<file path="src/rtl/riscv_pkg.sv">
// Shared core constants and the fetch buffer entry layout.
package riscv_pkg;

   localparam int              XLEN             = 32;
   localparam logic [XLEN-1:0] NOP_INSTR        = 32'h0000_0013;
   localparam logic [XLEN-1:0] DEFAULT_RESET_PC = 32'h0000_0000;

   typedef struct packed {
      logic [XLEN-1:0] pc;
      logic [XLEN-1:0] instr;
   } fetch_entry_t;

endpackage

</file>
<file path="src/rtl/fetch_fifo.sv">
// Synchronous in-order FIFO holding fetched {pc, instr} pairs; flush empties it in one cycle.
module fetch_fifo #(
   parameter  int DEPTH = 2,
   parameter  int WIDTH = 64,
   localparam int AW    = $clog2(DEPTH),
   localparam int CW    = AW + 1
) (
   input  logic             clk,
   input  logic             rst,
   input  logic             push_i,
   input  logic             pop_i,
   input  logic             flush_i,
   input  logic [WIDTH-1:0] wdata_i,
   output logic [WIDTH-1:0] rdata_o,
   output logic [CW-1:0]    count_o,
   output logic             full_o,
   output logic             empty_o
);

   logic [WIDTH-1:0] mem_q [DEPTH];
   logic [AW-1:0]    wr_ptr_q, wr_ptr_d;
   logic [AW-1:0]    rd_ptr_q, rd_ptr_d;
   logic [CW-1:0]    count_q, count_d;
   logic             do_push, do_pop;

   assign empty_o = (count_q == '0);
   assign full_o  = (count_q == CW'(DEPTH));
   assign count_o = count_q;
   assign rdata_o = mem_q[rd_ptr_q];
   assign do_pop  = pop_i && !empty_o;
   assign do_push = push_i && (!full_o || do_pop);

   // NOTE: every variable gets a default at the top of always_comb so no path can infer a latch.
   always_comb begin
      wr_ptr_d = wr_ptr_q;
      rd_ptr_d = rd_ptr_q;
      count_d  = count_q + CW'(do_push) - CW'(do_pop);
      if (do_push) wr_ptr_d = wr_ptr_q + AW'(1);
      if (do_pop)  rd_ptr_d = rd_ptr_q + AW'(1);
      if (flush_i) begin
         wr_ptr_d = '0;
         rd_ptr_d = '0;
         count_d  = '0;
      end
   end

   // NOTE: state registers use non-blocking assignments so all flops update together at the edge.
   always_ff @(posedge clk) begin
      if (rst) begin
         wr_ptr_q <= '0;
         rd_ptr_q <= '0;
         count_q  <= '0;
      end else begin
         wr_ptr_q <= wr_ptr_d;
         rd_ptr_q <= rd_ptr_d;
         count_q  <= count_d;
      end
   end

   // NOTE: storage is not reset; occupancy is tracked by count_q, so stale contents are never read.
   always_ff @(posedge clk) begin
      if (do_push) mem_q[wr_ptr_q] <= wdata_i;
   end

   overflow_a: assert property (@(posedge clk) disable iff (rst) !(push_i && full_o && !pop_i))
      else $error("fetch_fifo overflow");

endmodule

</file>
<file path="src/rtl/fetch_prefetch_unit.sv">
// Instruction fetch front end: credit-limited pipelined imem requests, in-order prefetch buffer,
// stall hold and branch redirect with discard of in-flight responses.
module fetch_prefetch_unit
   import riscv_pkg::*;
#(
   parameter logic [XLEN-1:0] RESET_PC = DEFAULT_RESET_PC,
   parameter int              DEPTH    = 2
) (
   input  logic            clk,
   input  logic            rst,
   input  logic            PCWrite,
   input  logic            pc_src,
   input  logic [XLEN-1:0] branch_target,
   output logic [XLEN-1:0] pc_out,
   output logic [XLEN-1:0] pc_plus_4,
   output logic [XLEN-1:0] instruction,
   output logic            if_valid,
   output logic            imem_req,
   output logic [XLEN-1:0] imem_addr,
   input  logic            imem_gnt,
   input  logic            imem_rvalid,
   input  logic [XLEN-1:0] imem_rdata
);

   localparam int CW = $clog2(DEPTH) + 1;

   logic [XLEN-1:0] fetch_pc_q, fetch_pc_d;
   logic [XLEN-1:0] expected_pc_q, expected_pc_d;
   logic [CW-1:0]   outstanding_q, outstanding_d;
   logic [CW-1:0]   discard_q, discard_d;

   logic [CW-1:0]   count;
   logic            full, empty;
   logic            grant, drop, push, pop, present;
   fetch_entry_t    push_entry, head;
   logic [2*XLEN-1:0] head_bits;

   fetch_fifo #(.DEPTH(DEPTH), .WIDTH(2*XLEN)) u_fifo (
      .clk     (clk),
      .rst     (rst),
      .push_i  (push),
      .pop_i   (pop),
      .flush_i (pc_src),
      .wdata_i (push_entry),
      .rdata_o (head_bits),
      .count_o (count),
      .full_o  (full),
      .empty_o (empty)
   );

   assign head = head_bits;

   always_comb begin
      // Credits: every request in flight already owns a buffer slot.
      imem_req   = !rst && !pc_src &&
                   (({1'b0, outstanding_q} + {1'b0, count}) < (CW+1)'(DEPTH));
      imem_addr  = fetch_pc_q;
      grant      = imem_req && imem_gnt;
      drop       = imem_rvalid && (discard_q != '0);
      push       = imem_rvalid && !drop && !pc_src;
      present    = !rst && !pc_src && !empty;
      pop        = present && PCWrite;
      push_entry = '{pc: expected_pc_q, instr: imem_rdata};

      outstanding_d = outstanding_q + CW'(grant) - CW'(imem_rvalid);
      discard_d     = drop ? discard_q - CW'(1) : discard_q;
      fetch_pc_d    = grant ? fetch_pc_q + 32'd4 : fetch_pc_q;
      expected_pc_d = push ? expected_pc_q + 32'd4 : expected_pc_q;

      // Redirect: everything still in flight belongs to the old path.
      if (pc_src) begin
         fetch_pc_d    = branch_target;
         expected_pc_d = branch_target;
         discard_d     = outstanding_d;
      end

      if_valid    = present;
      pc_out      = present ? head.pc : '0;
      instruction = present ? head.instr : NOP_INSTR;
      pc_plus_4   = pc_out + 32'd4;
   end

   always_ff @(posedge clk) begin
      if (rst) begin
         fetch_pc_q    <= RESET_PC;
         expected_pc_q <= RESET_PC;
         outstanding_q <= '0;
         discard_q     <= '0;
      end else begin
         fetch_pc_q    <= fetch_pc_d;
         expected_pc_q <= expected_pc_d;
         outstanding_q <= outstanding_d;
         discard_q     <= discard_d;
      end
   end

   credit_a: assert property (@(posedge clk) disable iff (rst) push |-> (!full || pop))
      else $error("fetch_prefetch_unit: response without a free buffer slot");

endmodule

</file>
<file path="config.mk">
export PLATFORM = asap7
export DESIGN_NAME = fetch_prefetch_unit
export DESIGN_NICKNAME = d
export VERILOG_FILES = /design/src/rtl/riscv_pkg.sv /design/src/rtl/fetch_fifo.sv /design/src/rtl/fetch_prefetch_unit.sv
export SDC_FILE = /design/constraint.sdc
export NUM_CORES = 1
export LEC_CHECK = 0
export BUFFER_PORTS_ARGS = -buffer_cell BUFx4_ASAP7_75t_R
export CAP_MARGIN = 20
export CELL_PAD_IN_SITES_DETAIL_PLACEMENT = 1
export CELL_PAD_IN_SITES_GLOBAL_PLACEMENT = 2
export CORE_MARGIN = 0.75
export CORE_UTILIZATION = 30
export CORNER = TC
export CTS_CLUSTER_DIAMETER = 5
export DETAILED_ROUTE_END_ITERATION = 8
export PLACE_DENSITY = 0.8
export SLEW_MARGIN = 20
export SYNTH_ARGS = -nofsm -noshare
export SYNTH_HDL_FRONTEND = slang
export SYNTH_SLANG_ARGS = --single-unit
</file>
<file path="constraint.sdc">
# times in ps, capacitances in fF
create_clock -name clk -period 510 [get_ports clk]
set_input_delay 102 -clock clk [delete_from_list [all_inputs] [get_ports clk]]
set_output_delay 102 -clock clk [all_outputs]
set_load 1 [all_outputs]
</file>
**After elaboration in Yosys (flattened, before gate mapping)**

Memory sizes are Yosys's and may differ from the RTL's. A register that Yosys moved wholly into a read port is not among the register bits.
Index checks and enable logic that the tools add are counted.
W data, S select, Z words.

- Memories kept: 1
- Logic and storage cells: 55
- Bits of input ports: 70
- Memory bits (writable): 128
- Output and inout port bits: 130
- Register bits: 72

Memory list:

| name | depth | width | rd ports | clocked after Yosys merged registers in | wr ports | RTL line | source |
|---|---|---|---|---|---|---|---|
| u_fifo.mem_q | 2 | 64 | 1 | 1 | 1 | fetch_fifo.sv:20 | `logic [WIDTH-1:0] mem_q [DEPTH];` |

- Equality and inequality tests: 1
- Order comparisons: 1
- Add/subtract/negate cells: 11
- Reduce and logical (&&, ||, !) cells: 22
- Muxes and demuxes: 12

Operator list:

| operator | number |
|---|---|
| $mux W32 | 6 |
| $add A32 B3 Y32 const B | 3 |
| $logic_and A1 B1 Y1 | 10 |
| $reduce_bool A2 Y1 | 4 |
| $logic_not A1 Y1 | 5 |
| $add A2 B1 Y2 | 2 |
| $mux W1 | 4 |
| $mux W2 | 2 |
| $sub A2 B1 Y2 | 2 |
| $add A2 B2 Y3 | 1 |
| $lt A3 B2 Y1 const B | 1 |
| $add A1 B1 Y1 const B | 2 |
| $eq A2 B2 Y1 const B | 1 |
| $logic_not A2 Y1 | 1 |
| $reduce_or A2 Y1 | 1 |
| $sub A2 B1 Y2 const B | 1 |
| $logic_or A1 B1 Y1 | 1 |

**Longest topological paths before layout**

Gate-level depths: netlist (run 1).

- Depth in word-level cells: 9
- Mapped depth: 14
- Depth with buffers taken out: 9

**Hierarchy**

From an unflattened synthesis (run 1), not the netlist that was laid out.

- Cell total of the unflattened synthesis: 1,334
- Area total of the unflattened synthesis: 164.360 µm²

Modules (own cells, without submodules):

| module | times used | area an instance (µm²) | cells an instance |
|---|---|---|---|
| fetch_fifo | 1 | 85.278 | 658 |
| fetch_prefetch_unit | 1 | 79.082 | 676 |

**Least setup slack after synthesis (run 1)**

Ideal clock, no wire load.

- Kind: input to output
- Start: input rst
- End: output pc_plus_4[26]
- Buffers on the path: 5
- Cell stages on the path: 14
- Slack: -32.3 ps
- Data arrival time: 440.3 ps
- Cell sequence: BUFx6f -> OR2x6 -> AO21x1 -> BUFx6f -> INVx4 -> OA211x2 -> BUFx6f -> AND2x4 -> AND4x1 -> BUFx6f -> AND4x2 -> BUFx6f -> AND4x1 -> OA21x2

- Cells in the longest elaborated chain, start to end: 5

Ends and longest elaborated chain:

| item | RTL line | source |
|---|---|---|
| start, declared | fetch_prefetch_unit.sv:10 | `input logic rst,` |
| $logic_not A1 Y1 | fetch_prefetch_unit.sv:61 | `present = !rst && !pc_src && !empty;` |
| $logic_and A1 B1 Y1 (2 in a row) | fetch_prefetch_unit.sv:61 |  |
| $mux W32 | fetch_prefetch_unit.sv:78 | `pc_out = present ? head.pc : '0;` |
| via pc_out[11] | fetch_prefetch_unit.sv:14 | `output logic [XLEN-1:0] pc_out,` |
| $add A32 B3 Y32 | fetch_prefetch_unit.sv:80 | `pc_plus_4 = pc_out + 32'd4;` |
| end, declared | fetch_prefetch_unit.sv:15 | `output logic [XLEN-1:0] pc_plus_4,` |

The timed path passes the listed nets, and every way through them passes these cells.

==> impl_metrics.xml, run 1 <==
<?xml version="1.0" encoding="UTF-8"?>
<metrics>
  <group name="timing">
    <metric name="fmax" unit="MHz">1780</metric>
    <metric name="maxSlewHeadroom" unit="">0.298</metric>
    <metric name="hold_ws" unit="ps">48.2</metric>
    <metric name="finalCriticalPeriod" unit="ps">563</metric>
    <metric name="final_clock_skew" unit="ps">8.77</metric>
    <metric name="fin_crit_sh" unit="">1.10</metric>
    <metric name="hold_viol_final" unit="">0</metric>
    <metric name="grt_setup_unrepaired" unit="">true</metric>
    <metric name="final_count_of_negative_setup_slack_endpoints" unit="">23</metric>
    <metric name="setup_slack" unit="ps">-52.7</metric>
    <metric name="timing.final.max_slew_violations" unit="">0</metric>
    <metric name="max_slew.worst_pin.slew" unit="ps">225</metric>
  </group>
  <group name="floorplan">
    <metric name="die_height" unit="um">24.2</metric>
    <metric name="floorplan.initialDensity" unit="">0.304</metric>
    <metric name="floorplan.die.width" unit="um">24.2</metric>
    <metric name="floorplan.io_pins" unit="">200</metric>
    <metric name="placementRows" unit="">83</metric>
    <metric name="die_area" unit="um^2">585</metric>
    <metric name="core_area" unit="um^2">507</metric>
  </group>
  <group name="clocking">
    <metric name="cts_tree" unit="">built</metric>
    <metric name="clock_tree.htree_level_count" unit="">4</metric>
    <metric name="cts_root_buffer" unit="">BUFx8_ASAP7_75t_R</metric>
    <metric name="cts_inserted_buffers" unit="">17</metric>
    <metric name="clock-sinks" unit="">199</metric>
    <metric name="cts_hold_repair.buffers" unit="">0</metric>
    <metric name="clock_transition_at_path_regs" unit="ps">16</metric>
    <metric name="cts-root-to-sink-buffers" unit="">2</metric>
    <metric name="clk_latency" unit="ps">84</metric>
  </group>
  <group name="pwr">
    <metric name="leakage" unit="nW">201</metric>
    <metric name="ir_drop" unit="mV">4.07</metric>
    <metric name="power.density_cell_area" unit="nW/um^2">8030</metric>
    <metric name="total_power_consumption" unit="mW">1.54</metric>
  </group>
  <group name="synthesis">
    <metric name="netlist-cell-type-count" unit="">38</metric>
    <metric name="avgSynthCellArea" unit="um^2">0.125</metric>
    <metric name="synth_simple_gate_area_frac" unit="">0.265</metric>
    <metric name="ys.warnings.count" unit="">1</metric>
    <metric name="synth_top_area_cell" unit="">DFFHQNx1_ASAP7_75t_R</metric>
    <metric name="seq_area_frac_synth" unit="">0.376</metric>
    <metric name="netlist_area" unit="um^2">154</metric>
    <metric name="synthXorXnorAreaFrac" unit="">0.0479</metric>
    <metric name="largest_family_of_logic_cells_by_synthesized_area" unit="">simple AND/OR/NAND/NOR gates</metric>
    <metric name="synth_compound_gate_area_share" unit="">0.231</metric>
    <metric name="ys_top_cells_by_area" unit="">DFFHQNx1_ASAP7_75t_R (38%), AO21x1_ASAP7_75t_R (6.2%), NAND2x1_ASAP7_75t_R (5.9%)</metric>
    <metric name="synth_cells" unit="">1238</metric>
    <metric name="adder_and_majority_cell_fraction_of_the_synthesized_area" unit="">0</metric>
    <metric name="synth_largest_type_area_fraction" unit="">0.376</metric>
    <metric name="syn-num-nets" unit="">1308</metric>
    <metric name="ys_seq_elements" unit="">199</metric>
  </group>
  <group name="global_routing">
    <metric name="gr_m2_demand_resource" unit="">0.216</metric>
    <metric name="globalRoutem4Util" unit="">0.0259</metric>
    <metric name="globalRouteTotalUtil" unit="">0.0845</metric>
    <metric name="grt_start_max_net_pins" unit="">70</metric>
    <metric name="top_usage_layer" unit="">M2</metric>
    <metric name="grt_first_pass_wirelength" unit="um">6140</metric>
    <metric name="gr-usage-m3" unit="">0.152</metric>
    <metric name="globalRouteOverflowTotal" unit="">0</metric>
    <metric name="vias_in_the_first_global_route" unit="">10800</metric>
  </group>
  <group name="critical_path">
    <metric name="timing.critical_path.arrival" unit="ps">461</metric>
    <metric name="cp_max_fo" unit="">8</metric>
    <metric name="timing.critical_path.to_type" unit="">output port</metric>
    <metric name="critical_path_slowest_stage_cell" unit="">DFFHQNx3_ASAP7_75t_R</metric>
    <metric name="critPathRequiredTime" unit="ps">408</metric>
    <metric name="rr_worst_depth" unit="">10</metric>
    <metric name="cells_along_the_critical_path" unit="">BUFx12f -&gt; BUFx3 -&gt; NAND2x1 -&gt; OA211x2 -&gt; AND2x2 -&gt; AND3x2 -&gt; AND4x2 -&gt; BUFx3 -&gt; AND3x1 -&gt; AO21x1 -&gt; BUFx4f</metric>
    <metric name="rr_endpoint" unit="">u_fifo.mem_q[0][23]$_DFFE_PP_</metric>
    <metric name="timing.critical_path.from_type" unit="">flip-flop</metric>
    <metric name="slowest_delay" unit="ps">95</metric>
    <metric name="timing.rr.start" unit="">u_fifo.count_o[0]$_SDFF_PP0_</metric>
    <metric name="critical_path_class" unit="">flip-flop to output port</metric>
    <metric name="regToRegSetupSlack" unit="ps">130</metric>
    <metric name="worst_path_most_repeated_cell" unit="">BUFx3_ASAP7_75t_R</metric>
  </group>
  <group name="detailed_routing">
    <metric name="route.detailed.wl_per_inst" unit="um">2.48</metric>
    <metric name="drtAntennaViolNets" unit="">0</metric>
    <metric name="drt-pass1-iter-count" unit="">5</metric>
    <metric name="via_count" unit="">11600</metric>
    <metric name="route.detailed.vias_per_inst" unit="">7.10</metric>
    <metric name="drc" unit="">0</metric>
    <metric name="detail_route.iter0.violations" unit="">190</metric>
    <metric name="wl" unit="um">4050</metric>
  </group>
  <group name="hold_path">
    <metric name="worst_hold_path.endpoint" unit="">u_fifo.mem_q[0][11]$_DFFE_PP_</metric>
    <metric name="hold_path_class" unit="">input port to flip-flop</metric>
    <metric name="hold_path_depth" unit="">2</metric>
    <metric name="min_from" unit="">imem_rdata[11]</metric>
  </group>
  <group name="final_layout">
    <metric name="fraction_of_layout_cells_with_a_size_suffix_above_1" unit="">0.437</metric>
    <metric name="nets" unit="">1523</metric>
    <metric name="final_area" unit="um^2">192</metric>
    <metric name="syn_to_final_growth" unit="%">24.2</metric>
    <metric name="antenna-diode-count" unit="">0</metric>
  </group>
  <group name="run">
    <metric name="drv.max_cap_violation_count" unit="">0</metric>
  </group>
  <group name="placed_design">
    <metric name="gpl.final_weighted_congestion" unit="">0.533</metric>
    <metric name="detailed_place_hpwl" unit="um">2980</metric>
    <metric name="place_area" unit="um^2">179</metric>
    <metric name="buffer_ports.inserted" unit="">199</metric>
  </group>
  <group name="status">
    <metric name="outcome" unit="">finished with violations</metric>
    <metric name="violated_checks" unit="">setup timing</metric>
  </group>
</metrics>
## where the power goes
group          total (mW)  switching (mW)  internal (mW)
registers           0.710          0.0746          0.636
clock network       0.500           0.215          0.284
logic               0.330           0.143          0.187
total                1.54           0.433           1.11
## metal layers
layer | routed length, um | up-vias | part of all wire
M7 | 0 | - | 0
M5 | 105 | 0 | 0.026
M2 | 1900 | 6432 | 0.47
M1 | - | 4576 | -
M3 | 1770 | 487 | 0.44
M4 | 282 | 90 | 0.070
M6 | 0 | 0 | 0
## worst max-delay path by stage
stage | start | to | cells past startpoint
after CTS | flip-flop | pc_plus_4[24] | 11
final | flip-flop | pc_plus_4[24] | 11
after global placement | rst | pc_plus_4[31] | 11
after detailed placement | rst | pc_plus_4[31] | 11
after global routing | flip-flop | pc_plus_4[24] | 10
after floorplan | pc_src | pc_plus_4[26] | 14
## synthesized netlist by cell type, drive strengths merged
cell type,instances
DFFHQN,199
NAND2,104
OA21,63
AO22,2
INV,103
AOI21,61
OA22,1
NOR3,1
XOR2,13
AND3,47
AO221,4
AND2,102
OR2,23
AO32,13
OR3,44
XNOR2,33
NAND3,5
NOR2,87
BUF,101
OR4,17
AOI211,1
AND4,15
AO21,111
AOI22,1
OA211,63
OAI21,15
OAI22,3
OR5,6
## cells by family (layout without fill, tap and decap cells)
kind of cell / count (synthesis) / in the layout
and+or+nand+nor: 451 / 452
AOI/OAI and AO/OA: 338 / 338
DFF: 199 / 199
xor gates and xnor gates: 46 / 46
buffers and inverters: 204 / 431
## critical path: cells and delay by family (launching register included)
family	cells	cell delay, ps
DFF	1	95
and+or+nand+nor	5	139
buffers and inverters	4	93
AOI/OAI and AO/OA	2	48
## flip-flops by register name, indices dropped and copies added, names as in the netlist, named ones only
register,count
imem_addr,31
u_fifo.count_o,2
discard_q,2
expected_pc_q,31
u_fifo.wr_ptr_q,1
u_fifo.mem_q,128
outstanding_q,2
u_fifo.rd_ptr_q,1
## stage by stage
stage	setup TNS [ps]	utilization	instances	setup WS, ps
finish	-744	0.378	1632	-52.7
global route	-1095	0.378	1632	-66.9
CTS	-689	0.376	1626	-52.9
detailed placement	-598	0.353	1576	-51.1
global placement	-562	0.353	1576	-48.7
floorplan	-92.2	-	1238	-23.3
## area by class of cell
cell class	count	area (um^2)
clock inverters	11	2.64
fillers	2948	315
clock buffers	21	6.37
flip-flops and latches	199	58.1
well taps	166	4.84
repair buffers	296	30.6
multi-input cells	836	84.6
inverters	103	4.62
## cell usage in the layout (no fill, tap or decap), types with 3 or more instances in the layout
master,count
AND4x2_ASAP7_75t_R,3
AND3x4_ASAP7_75t_R,3
XNOR2x2_ASAP7_75t_R,32
NOR2x1_ASAP7_75t_R,87
AND2x2_ASAP7_75t_R,98
BUFx6f_ASAP7_75t_R,23
CKINVDCx6p67_ASAP7_75t_R,3
OR3x1_ASAP7_75t_R,44
OA211x2_ASAP7_75t_R,63
OR2x2_ASAP7_75t_R,21
OAI21x1_ASAP7_75t_R,15
INVx1_ASAP7_75t_R,100
INVx6_ASAP7_75t_R,3
DFFHQNx1_ASAP7_75t_R,198
BUFx16f_ASAP7_75t_R,16
XOR2x2_ASAP7_75t_R,13
OA21x2_ASAP7_75t_R,63
NAND3x1_ASAP7_75t_R,5
BUFx4f_ASAP7_75t_R,6
BUFx3_ASAP7_75t_R,78
AND3x1_ASAP7_75t_R,43
AO32x1_ASAP7_75t_R,13
OR5x1_ASAP7_75t_R,6
NAND2x1_ASAP7_75t_R,102
BUFx4_ASAP7_75t_R,187
AO21x2_ASAP7_75t_R,3
AND2x4_ASAP7_75t_R,4
AO221x1_ASAP7_75t_R,4
OAI22x1_ASAP7_75t_R,3
AND4x1_ASAP7_75t_R,13
OR4x1_ASAP7_75t_R,17
AOI21x1_ASAP7_75t_R,61
AO21x1_ASAP7_75t_R,108
## what timing repair did
item,CTS,global route
setup buffers,14,7
pin swaps,23,17
gates resized for setup,39,14
setup endpoints to repair,22,25
cloned,4,0
Note: power is estimated with default switching activity, not from simulation.
==> run 2: changes to the inputs <==
PLACE_DENSITY = 0.78   (was 0.8)
clock period = 649 ps   (was 510 ps; I/O delays follow)
==> run 2 against run 1 <==
The run now ends clean. Clock-buffer cell count up 1. Critical path depth up 1. Die area unchanged. Largest cell class unchanged. Total power down 22%. Worst hold slack better by 3.9 ps. Sequential cell count unchanged. Sequential power down 21%. Setup slack better by 67 ps. Register-to-register slack better by 72 ps.
==> impl_metrics.xml, run 2 (synthesis results as in run 1) <==
<?xml version="1.0" encoding="UTF-8"?>
<metrics>
  <group name="timing">
    <metric name="max_slew.worst_pin.slew" unit="ps">197</metric>
    <metric name="final_clock_skew" unit="ps">8.93</metric>
    <metric name="finalCriticalPeriod" unit="ps">635</metric>
    <metric name="fmax" unit="MHz">1580</metric>
    <metric name="hold_viol_final" unit="">0</metric>
    <metric name="fin_crit_sh" unit="">0.978</metric>
    <metric name="timing.final.max_slew_violations" unit="">0</metric>
    <metric name="totalNegativeSetupSlack" unit="ps">0</metric>
    <metric name="setup_slack" unit="ps">14.4</metric>
    <metric name="final_count_of_negative_setup_slack_endpoints" unit="">0</metric>
    <metric name="grt_setup_unrepaired" unit="">false</metric>
    <metric name="maxSlewHeadroom" unit="">0.383</metric>
  </group>
  <group name="floorplan">
    <metric name="die_area" unit="um^2">585</metric>
    <metric name="floorplan.io_pins" unit="">200</metric>
    <metric name="floorplan.die.width" unit="um">24.2</metric>
    <metric name="floorplan.initialDensity" unit="">0.304</metric>
    <metric name="placementRows" unit="">83</metric>
    <metric name="core_area" unit="um^2">507</metric>
    <metric name="die_height" unit="um">24.2</metric>
  </group>
  <group name="run">
    <metric name="drv.max_cap_violation_count" unit="">0</metric>
  </group>
  <group name="placed_design">
    <metric name="buffer_ports.inserted" unit="">199</metric>
    <metric name="detailedPlace.worstSlack" unit="ps">14.2</metric>
    <metric name="gpl.final_weighted_congestion" unit="">0.541</metric>
    <metric name="detailed_place_hpwl" unit="um">2940</metric>
    <metric name="place_area" unit="um^2">175</metric>
  </group>
  <group name="critical_path">
    <metric name="timing.critical_path.to_type" unit="">output port</metric>
    <metric name="setup.worst_path.start" unit="">rst</metric>
    <metric name="timing.critical_path.from_type" unit="">input port</metric>
    <metric name="regToRegSetupSlack" unit="ps">203</metric>
    <metric name="critPathRequiredTime" unit="ps">519</metric>
    <metric name="rr_endpoint" unit="">u_fifo.mem_q[0][18]$_DFFE_PP_</metric>
    <metric name="timing.rr.start" unit="">u_fifo.count_o[0]$_SDFF_PP0_</metric>
    <metric name="cp_max_fo" unit="">11</metric>
    <metric name="rr_worst_depth" unit="">9</metric>
    <metric name="timing.critical_path.arrival" unit="ps">505</metric>
    <metric name="critical_path_class" unit="">input port to output port</metric>
  </group>
  <group name="global_routing">
    <metric name="gr-usage-m3" unit="">0.140</metric>
    <metric name="globalRoutem4Util" unit="">0.0310</metric>
    <metric name="top_usage_layer" unit="">M2</metric>
    <metric name="grt_start_max_net_pins" unit="">70</metric>
    <metric name="vias_in_the_first_global_route" unit="">10400</metric>
    <metric name="gr_m2_demand_resource" unit="">0.211</metric>
    <metric name="globalRouteOverflowTotal" unit="">0</metric>
    <metric name="globalRouteTotalUtil" unit="">0.0825</metric>
    <metric name="grt_first_pass_wirelength" unit="um">5990</metric>
  </group>
  <group name="final_layout">
    <metric name="fraction_of_layout_cells_with_a_size_suffix_above_1" unit="">0.405</metric>
    <metric name="max_ffs_per_register" unit="">128</metric>
    <metric name="regMostFlops" unit="">u_fifo.mem_q</metric>
    <metric name="antenna-diode-count" unit="">0</metric>
    <metric name="final_area" unit="um^2">184</metric>
    <metric name="commonest_cells_after_routing_fill_and_taps_aside" unit="">BUFx4_ASAP7_75t_R (200), DFFHQNx1_ASAP7_75t_R (198), AO21x1_ASAP7_75t_R (110)</metric>
    <metric name="mostFrequentLayoutCell" unit="">BUFx4_ASAP7_75t_R</metric>
    <metric name="combined_area_of_the_multi_input_logic_cells" unit="um^2">83.9</metric>
    <metric name="filler_cell_count" unit="">2912</metric>
    <metric name="final-seq-area" unit="um^2">58.1</metric>
    <metric name="nets" unit="">1456</metric>
    <metric name="syn_to_final_growth" unit="%">19.0</metric>
  </group>
  <group name="hold_path">
    <metric name="worst_hold_path.endpoint" unit="">u_fifo.mem_q[0][51]$_DFFE_PP_</metric>
    <metric name="hold_path_class" unit="">flip-flop to flip-flop</metric>
    <metric name="hold_path_depth" unit="">1</metric>
    <metric name="min_from" unit="">u_fifo.mem_q[0][51]$_DFFE_PP_</metric>
  </group>
  <group name="status">
    <metric name="outcome" unit="">complete, no violations</metric>
  </group>
  <group name="pwr">
    <metric name="ir_drop" unit="mV">2.72</metric>
    <metric name="power.density_cell_area" unit="nW/um^2">6510</metric>
    <metric name="leakage" unit="nW">184</metric>
  </group>
  <group name="detailed_routing">
    <metric name="route.detailed.vias_per_inst" unit="">7.25</metric>
    <metric name="wl" unit="um">3980</metric>
    <metric name="detail_route.iter0.violations" unit="">250</metric>
    <metric name="drc" unit="">0</metric>
    <metric name="drt-pass1-iter-count" unit="">3</metric>
    <metric name="via_count" unit="">11300</metric>
    <metric name="route.detailed.wl_per_inst" unit="um">2.54</metric>
    <metric name="drtAntennaViolNets" unit="">0</metric>
  </group>
  <group name="clocking">
    <metric name="clock_tree.htree_level_count" unit="">4</metric>
    <metric name="clk_latency" unit="ps">85</metric>
    <metric name="clock-sinks" unit="">199</metric>
    <metric name="cts_inserted_buffers" unit="">17</metric>
    <metric name="cts-root-to-sink-buffers" unit="">2</metric>
    <metric name="cts_tree" unit="">built</metric>
    <metric name="cts_root_buffer" unit="">BUFx8_ASAP7_75t_R</metric>
    <metric name="clock_transition_at_path_regs" unit="ps">15</metric>
  </group>
</metrics>
==> run 2: changes by cell type in the layout (fill, tap and decap cells not counted), sizes merged <==
cell     delta
BUF        -65
AND4        -1
CKINVDC     -1
==> run 2: worst max path at each step <==
stage                    end  slack, ps
3_3_place_gp   pc_plus_4[24]         20
5_1_grt        pc_plus_4[24]          3
4_1_cts        pc_plus_4[24]          6
2_1_floorplan  pc_plus_4[26]         51
3_5_place_dp   pc_plus_4[24]         14
6_report       pc_plus_4[24]         14
==> run 2: timing repair <==
| item | CTS | global route |
|---|---|---|
| resized for setup | 5 | 0 |
| endpoints found under the setup margin | 2 | 2 |
| setup buffers | 0 | 1 |
| hold buffers | 0 | 0 |
==> run 2: through the flow <==
step | power, mW | cells | hold slack, ps | utilization
floorplan | 0.767 | 1238 | 50.9 | -
global placement | 0.812 | 1532 | 52.0 | 0.345
detailed placement | 0.816 | 1532 | 52.7 | 0.345
CTS | 1.20 | 1564 | 52.7 | 0.362
global route | 1.23 | 1565 | 54.0 | 0.362
finish | 1.19 | 1565 | 52.1 | 0.362
==> run 2: routing by layer <==
| metal | vias to the layer above | routed length [um] |
|---|---|---|
| M5 | 2 | 132 |
| M2 | 6293 | 1850 |
| M7 | - | 0 |
| M6 | 0 | 0 |
| M1 | 4438 | - |
| M3 | 525 | 1660 |
| M4 | 90 | 331 |
==> run 2: worst max-delay path, stage by stage <==
cell	delay [ps]
BUFx4_ASAP7_75t_R	24
OR2x6_ASAP7_75t_R	27
AO21x1_ASAP7_75t_R	43
INVx4_ASAP7_75t_R	26
OA211x2_ASAP7_75t_R	36
AND2x4_ASAP7_75t_R	22
AND4x1_ASAP7_75t_R	36
AND4x2_ASAP7_75t_R	55
BUFx3_ASAP7_75t_R	31
AND3x1_ASAP7_75t_R	27
AO21x1_ASAP7_75t_R	17
BUFx4_ASAP7_75t_R	23
==> run 2: cell type report <==
class,instances,share of cell area
Clock inverter,10,0.0118
Timing Repair Buffer,230,0.128
Clock buffer,22,0.0358
Tap cell,166,0.0264
Inverter,103,0.0250
Sequential cell,199,0.316
Multi-Input combinational cell,835,0.457
==> run 2: report_power, final <==
group          total [mW]  internal, mW  switching, mW
clock network       0.391         0.226          0.164
registers           0.558         0.500         0.0586
logic               0.246         0.136          0.109
total                1.19         0.862          0.332
==> run 3: changes to the inputs <==
==> constraint.sdc (replaced) <==
# times in ps, capacitances in fF
create_clock -name clk -period 760 [get_ports clk]
set_input_delay 152 -clock clk [delete_from_list [all_inputs] [get_ports clk]]
set_output_delay 152 -clock clk [all_outputs]
set_load 2 [all_outputs]
==> run 3 against run 2 <==
Clock power fell by 19%. Largest power group unchanged. Critical path depth fell by 3. Critical path type is now flip-flop to output port. Largest cell class unchanged. Via count fell by 1.4%. Clock skew barely moved. Clock-buffer cell count fell by 5.
==> impl_metrics.xml, run 3 (synthesis results as in run 1) <==
<?xml version="1.0" encoding="UTF-8"?>
<metrics>
  <group name="status">
    <metric name="outcome" unit="">complete, no violations</metric>
  </group>
  <group name="placed_design">
    <metric name="gpl.final_weighted_congestion" unit="">0.539</metric>
    <metric name="buffer_ports.inserted" unit="">199</metric>
    <metric name="detailed_place_hpwl" unit="um">2890</metric>
  </group>
  <group name="detailed_routing">
    <metric name="wl" unit="um">3950</metric>
    <metric name="detail_route.iter0.violations" unit="">239</metric>
    <metric name="drt-pass1-iter-count" unit="">4</metric>
    <metric name="route.detailed.wl_per_inst" unit="um">2.54</metric>
    <metric name="via_count" unit="">11200</metric>
    <metric name="drc" unit="">0</metric>
    <metric name="route.detailed.vias_per_inst" unit="">7.20</metric>
    <metric name="drtAntennaViolNets" unit="">0</metric>
  </group>
  <group name="critical_path">
    <metric name="critical_path_slowest_stage_cell" unit="">DFFHQNx3_ASAP7_75t_R</metric>
    <metric name="critical_path_class" unit="">flip-flop to output port</metric>
    <metric name="timing.critical_path.from_type" unit="">flip-flop</metric>
    <metric name="worst_path_most_repeated_cell" unit="">AND3x1_ASAP7_75t_R</metric>
    <metric name="rr_worst_depth" unit="">9</metric>
    <metric name="timing.critical_path.to_type" unit="">output port</metric>
    <metric name="path_delay_family" unit="">simple AND/OR/NAND/NOR gates</metric>
    <metric name="slowest_delay" unit="ps">88</metric>
    <metric name="critPathRequiredTime" unit="ps">608</metric>
    <metric name="cells_along_the_critical_path" unit="">BUFx10 -&gt; NAND2x1 -&gt; OA211x2 -&gt; AND2x2 -&gt; AND3x1 -&gt; AND4x2 -&gt; AND3x1 -&gt; XOR2x2 -&gt; BUFx4</metric>
    <metric name="timing.critical_path.arrival" unit="ps">575</metric>
    <metric name="path_buf_inv" unit="">2</metric>
    <metric name="cp_max_fo" unit="">104</metric>
    <metric name="worst-path-stages" unit="">9</metric>
  </group>
  <group name="floorplan">
    <metric name="floorplan.initialDensity" unit="">0.304</metric>
    <metric name="die_area" unit="um^2">585</metric>
    <metric name="core_area" unit="um^2">507</metric>
    <metric name="die_height" unit="um">24.2</metric>
    <metric name="placementRows" unit="">83</metric>
    <metric name="floorplan.io_pins" unit="">200</metric>
    <metric name="floorplan.die.width" unit="um">24.2</metric>
  </group>
  <group name="final_layout">
    <metric name="filler_cell_count" unit="">2914</metric>
    <metric name="antenna-diode-count" unit="">0</metric>
    <metric name="fraction_of_layout_cells_with_a_size_suffix_above_1" unit="">0.399</metric>
    <metric name="mostFrequentLayoutCell" unit="">BUFx4_ASAP7_75t_R</metric>
    <metric name="syn_to_final_growth" unit="%">18.1</metric>
    <metric name="commonest_cells_after_routing_fill_and_taps_aside" unit="">BUFx4_ASAP7_75t_R (199), DFFHQNx1_ASAP7_75t_R (198), AO21x1_ASAP7_75t_R (110)</metric>
    <metric name="regMostFlops" unit="">u_fifo.mem_q</metric>
    <metric name="max_ffs_per_register" unit="">128</metric>
    <metric name="nets" unit="">1445</metric>
  </group>
  <group name="clocking">
    <metric name="post_cts_resize_count" unit="">0</metric>
    <metric name="clock_transition_at_path_regs" unit="ps">16</metric>
    <metric name="clock_tree.htree_level_count" unit="">4</metric>
    <metric name="cts-root-to-sink-buffers" unit="">2</metric>
    <metric name="setup_bufs_post_cts" unit="">0</metric>
    <metric name="clk_latency" unit="ps">84</metric>
    <metric name="cts_inserted_buffers" unit="">17</metric>
    <metric name="cts_hold_repair.buffers" unit="">0</metric>
    <metric name="cts_tree" unit="">built</metric>
    <metric name="cts_root_buffer" unit="">BUFx8_ASAP7_75t_R</metric>
    <metric name="clock-sinks" unit="">199</metric>
  </group>
  <group name="pwr">
    <metric name="ir_drop" unit="mV">2.10</metric>
    <metric name="leakage" unit="nW">181</metric>
    <metric name="power.density_cell_area" unit="nW/um^2">5500</metric>
    <metric name="total_power_consumption" unit="mW">1.00</metric>
  </group>
  <group name="global_routing">
    <metric name="globalRouteOverflowTotal" unit="">0</metric>
    <metric name="top_usage_layer" unit="">M2</metric>
    <metric name="globalRoutem4Util" unit="">0.0292</metric>
    <metric name="grt_start_max_net_pins" unit="">105</metric>
    <metric name="gr_m2_demand_resource" unit="">0.209</metric>
    <metric name="gr-usage-m3" unit="">0.140</metric>
    <metric name="vias_in_the_first_global_route" unit="">10400</metric>
    <metric name="grt_first_pass_wirelength" unit="um">5970</metric>
    <metric name="globalRouteTotalUtil" unit="">0.0817</metric>
  </group>
  <group name="timing">
    <metric name="fmax" unit="MHz">1380</metric>
    <metric name="fin_crit_sh" unit="">0.957</metric>
    <metric name="final_clock_skew" unit="ps">8.90</metric>
    <metric name="final_count_of_negative_setup_slack_endpoints" unit="">0</metric>
    <metric name="max_slew.worst_pin.slew" unit="ps">206</metric>
    <metric name="grt_setup_unrepaired" unit="">false</metric>
    <metric name="finalCriticalPeriod" unit="ps">727</metric>
    <metric name="maxSlewHeadroom" unit="">0.356</metric>
    <metric name="timing.final.max_slew_violations" unit="">0</metric>
    <metric name="totalNegativeSetupSlack" unit="ps">0</metric>
    <metric name="hold_viol_final" unit="">0</metric>
  </group>
  <group name="hold_path">
    <metric name="hold_path_class" unit="">flip-flop to flip-flop</metric>
    <metric name="hold_path_depth" unit="">1</metric>
  </group>
  <group name="run">
    <metric name="drv.max_cap_violation_count" unit="">0</metric>
  </group>
</metrics>
[run 3: cell count changes in the layout (fill, tap and decap cells not counted), moves of 2 or more]
cell	delta
INVx8_ASAP7_75t_R	+2
BUFx6f_ASAP7_75t_R	+3
CKINVDCx5p33_ASAP7_75t_R	-3
BUFx3_ASAP7_75t_R	-12
BUFx24_ASAP7_75t_R	-2
CKINVDCx6p67_ASAP7_75t_R	+2
[run 3: through the flow]
stage | hold slack (ps) | area (um^2) | std cells | setup WS, ps | utilization
2_1_floorplan | 50.9 | 154 | 1238 | 114 | -
3_3_place_gp | 52.2 | 174 | 1520 | 60.8 | 0.342
3_5_place_dp | 52.6 | 174 | 1520 | 57.3 | 0.342
4_1_cts | 52.6 | 182 | 1552 | 57.2 | 0.359
5_1_grt | 53.2 | 182 | 1554 | 20.9 | 0.359
6_report | 52.1 | 182 | 1554 | 32.8 | 0.359
[run 3: where the power goes]
| group | leakage, nW | internal, mW | total, mW | switching [mW] |
|---|---|---|---|---|
| Combinational | 124 | 0.116 | 0.211 | 0.0947 |
| Sequential | 45.2 | 0.426 | 0.476 | 0.0496 |
| Clock | 10.9 | 0.164 | 0.315 | 0.151 |
| Total | 181 | 0.707 | 1.00 | 0.295 |
[run 3: per-layer routing]
metal / vias to the layer above / routed length [um]
M1: 4415 / -
M2: 6166 / 1860
M3: 509 / 1660
M4: 98 / 305
M5: 2 / 128
M6: 0 / 0
M7: - / 0
[run 3: cell type report]
class                   count  area, um^2  share of cell area
clock buffers              17        5.31              0.0291
multi-input cells         835        83.9               0.460
well taps                 166        4.84              0.0266
repair buffers            219        22.5               0.124
inverters                 103        4.58              0.0251
clock inverters            15        3.05              0.0167
flip-flops and latches    199        58.1               0.319
[run 3: path summary, 6_finish.rpt]
check,to,slack [ps],from
worst max register to register,u_fifo.mem_q[0][14]$_DFFE_PP_,275,u_fifo.count_o[0]$_SDFF_PP0_
worst min-delay path,u_fifo.mem_q[0][58]$_DFFE_PP_,52,u_fifo.mem_q[0][58]$_DFFE_PP_
worst min register to register,u_fifo.mem_q[0][58]$_DFFE_PP_,52,u_fifo.mem_q[0][58]$_DFFE_PP_
worst max-delay path,pc_plus_4[31],33,flip-flop
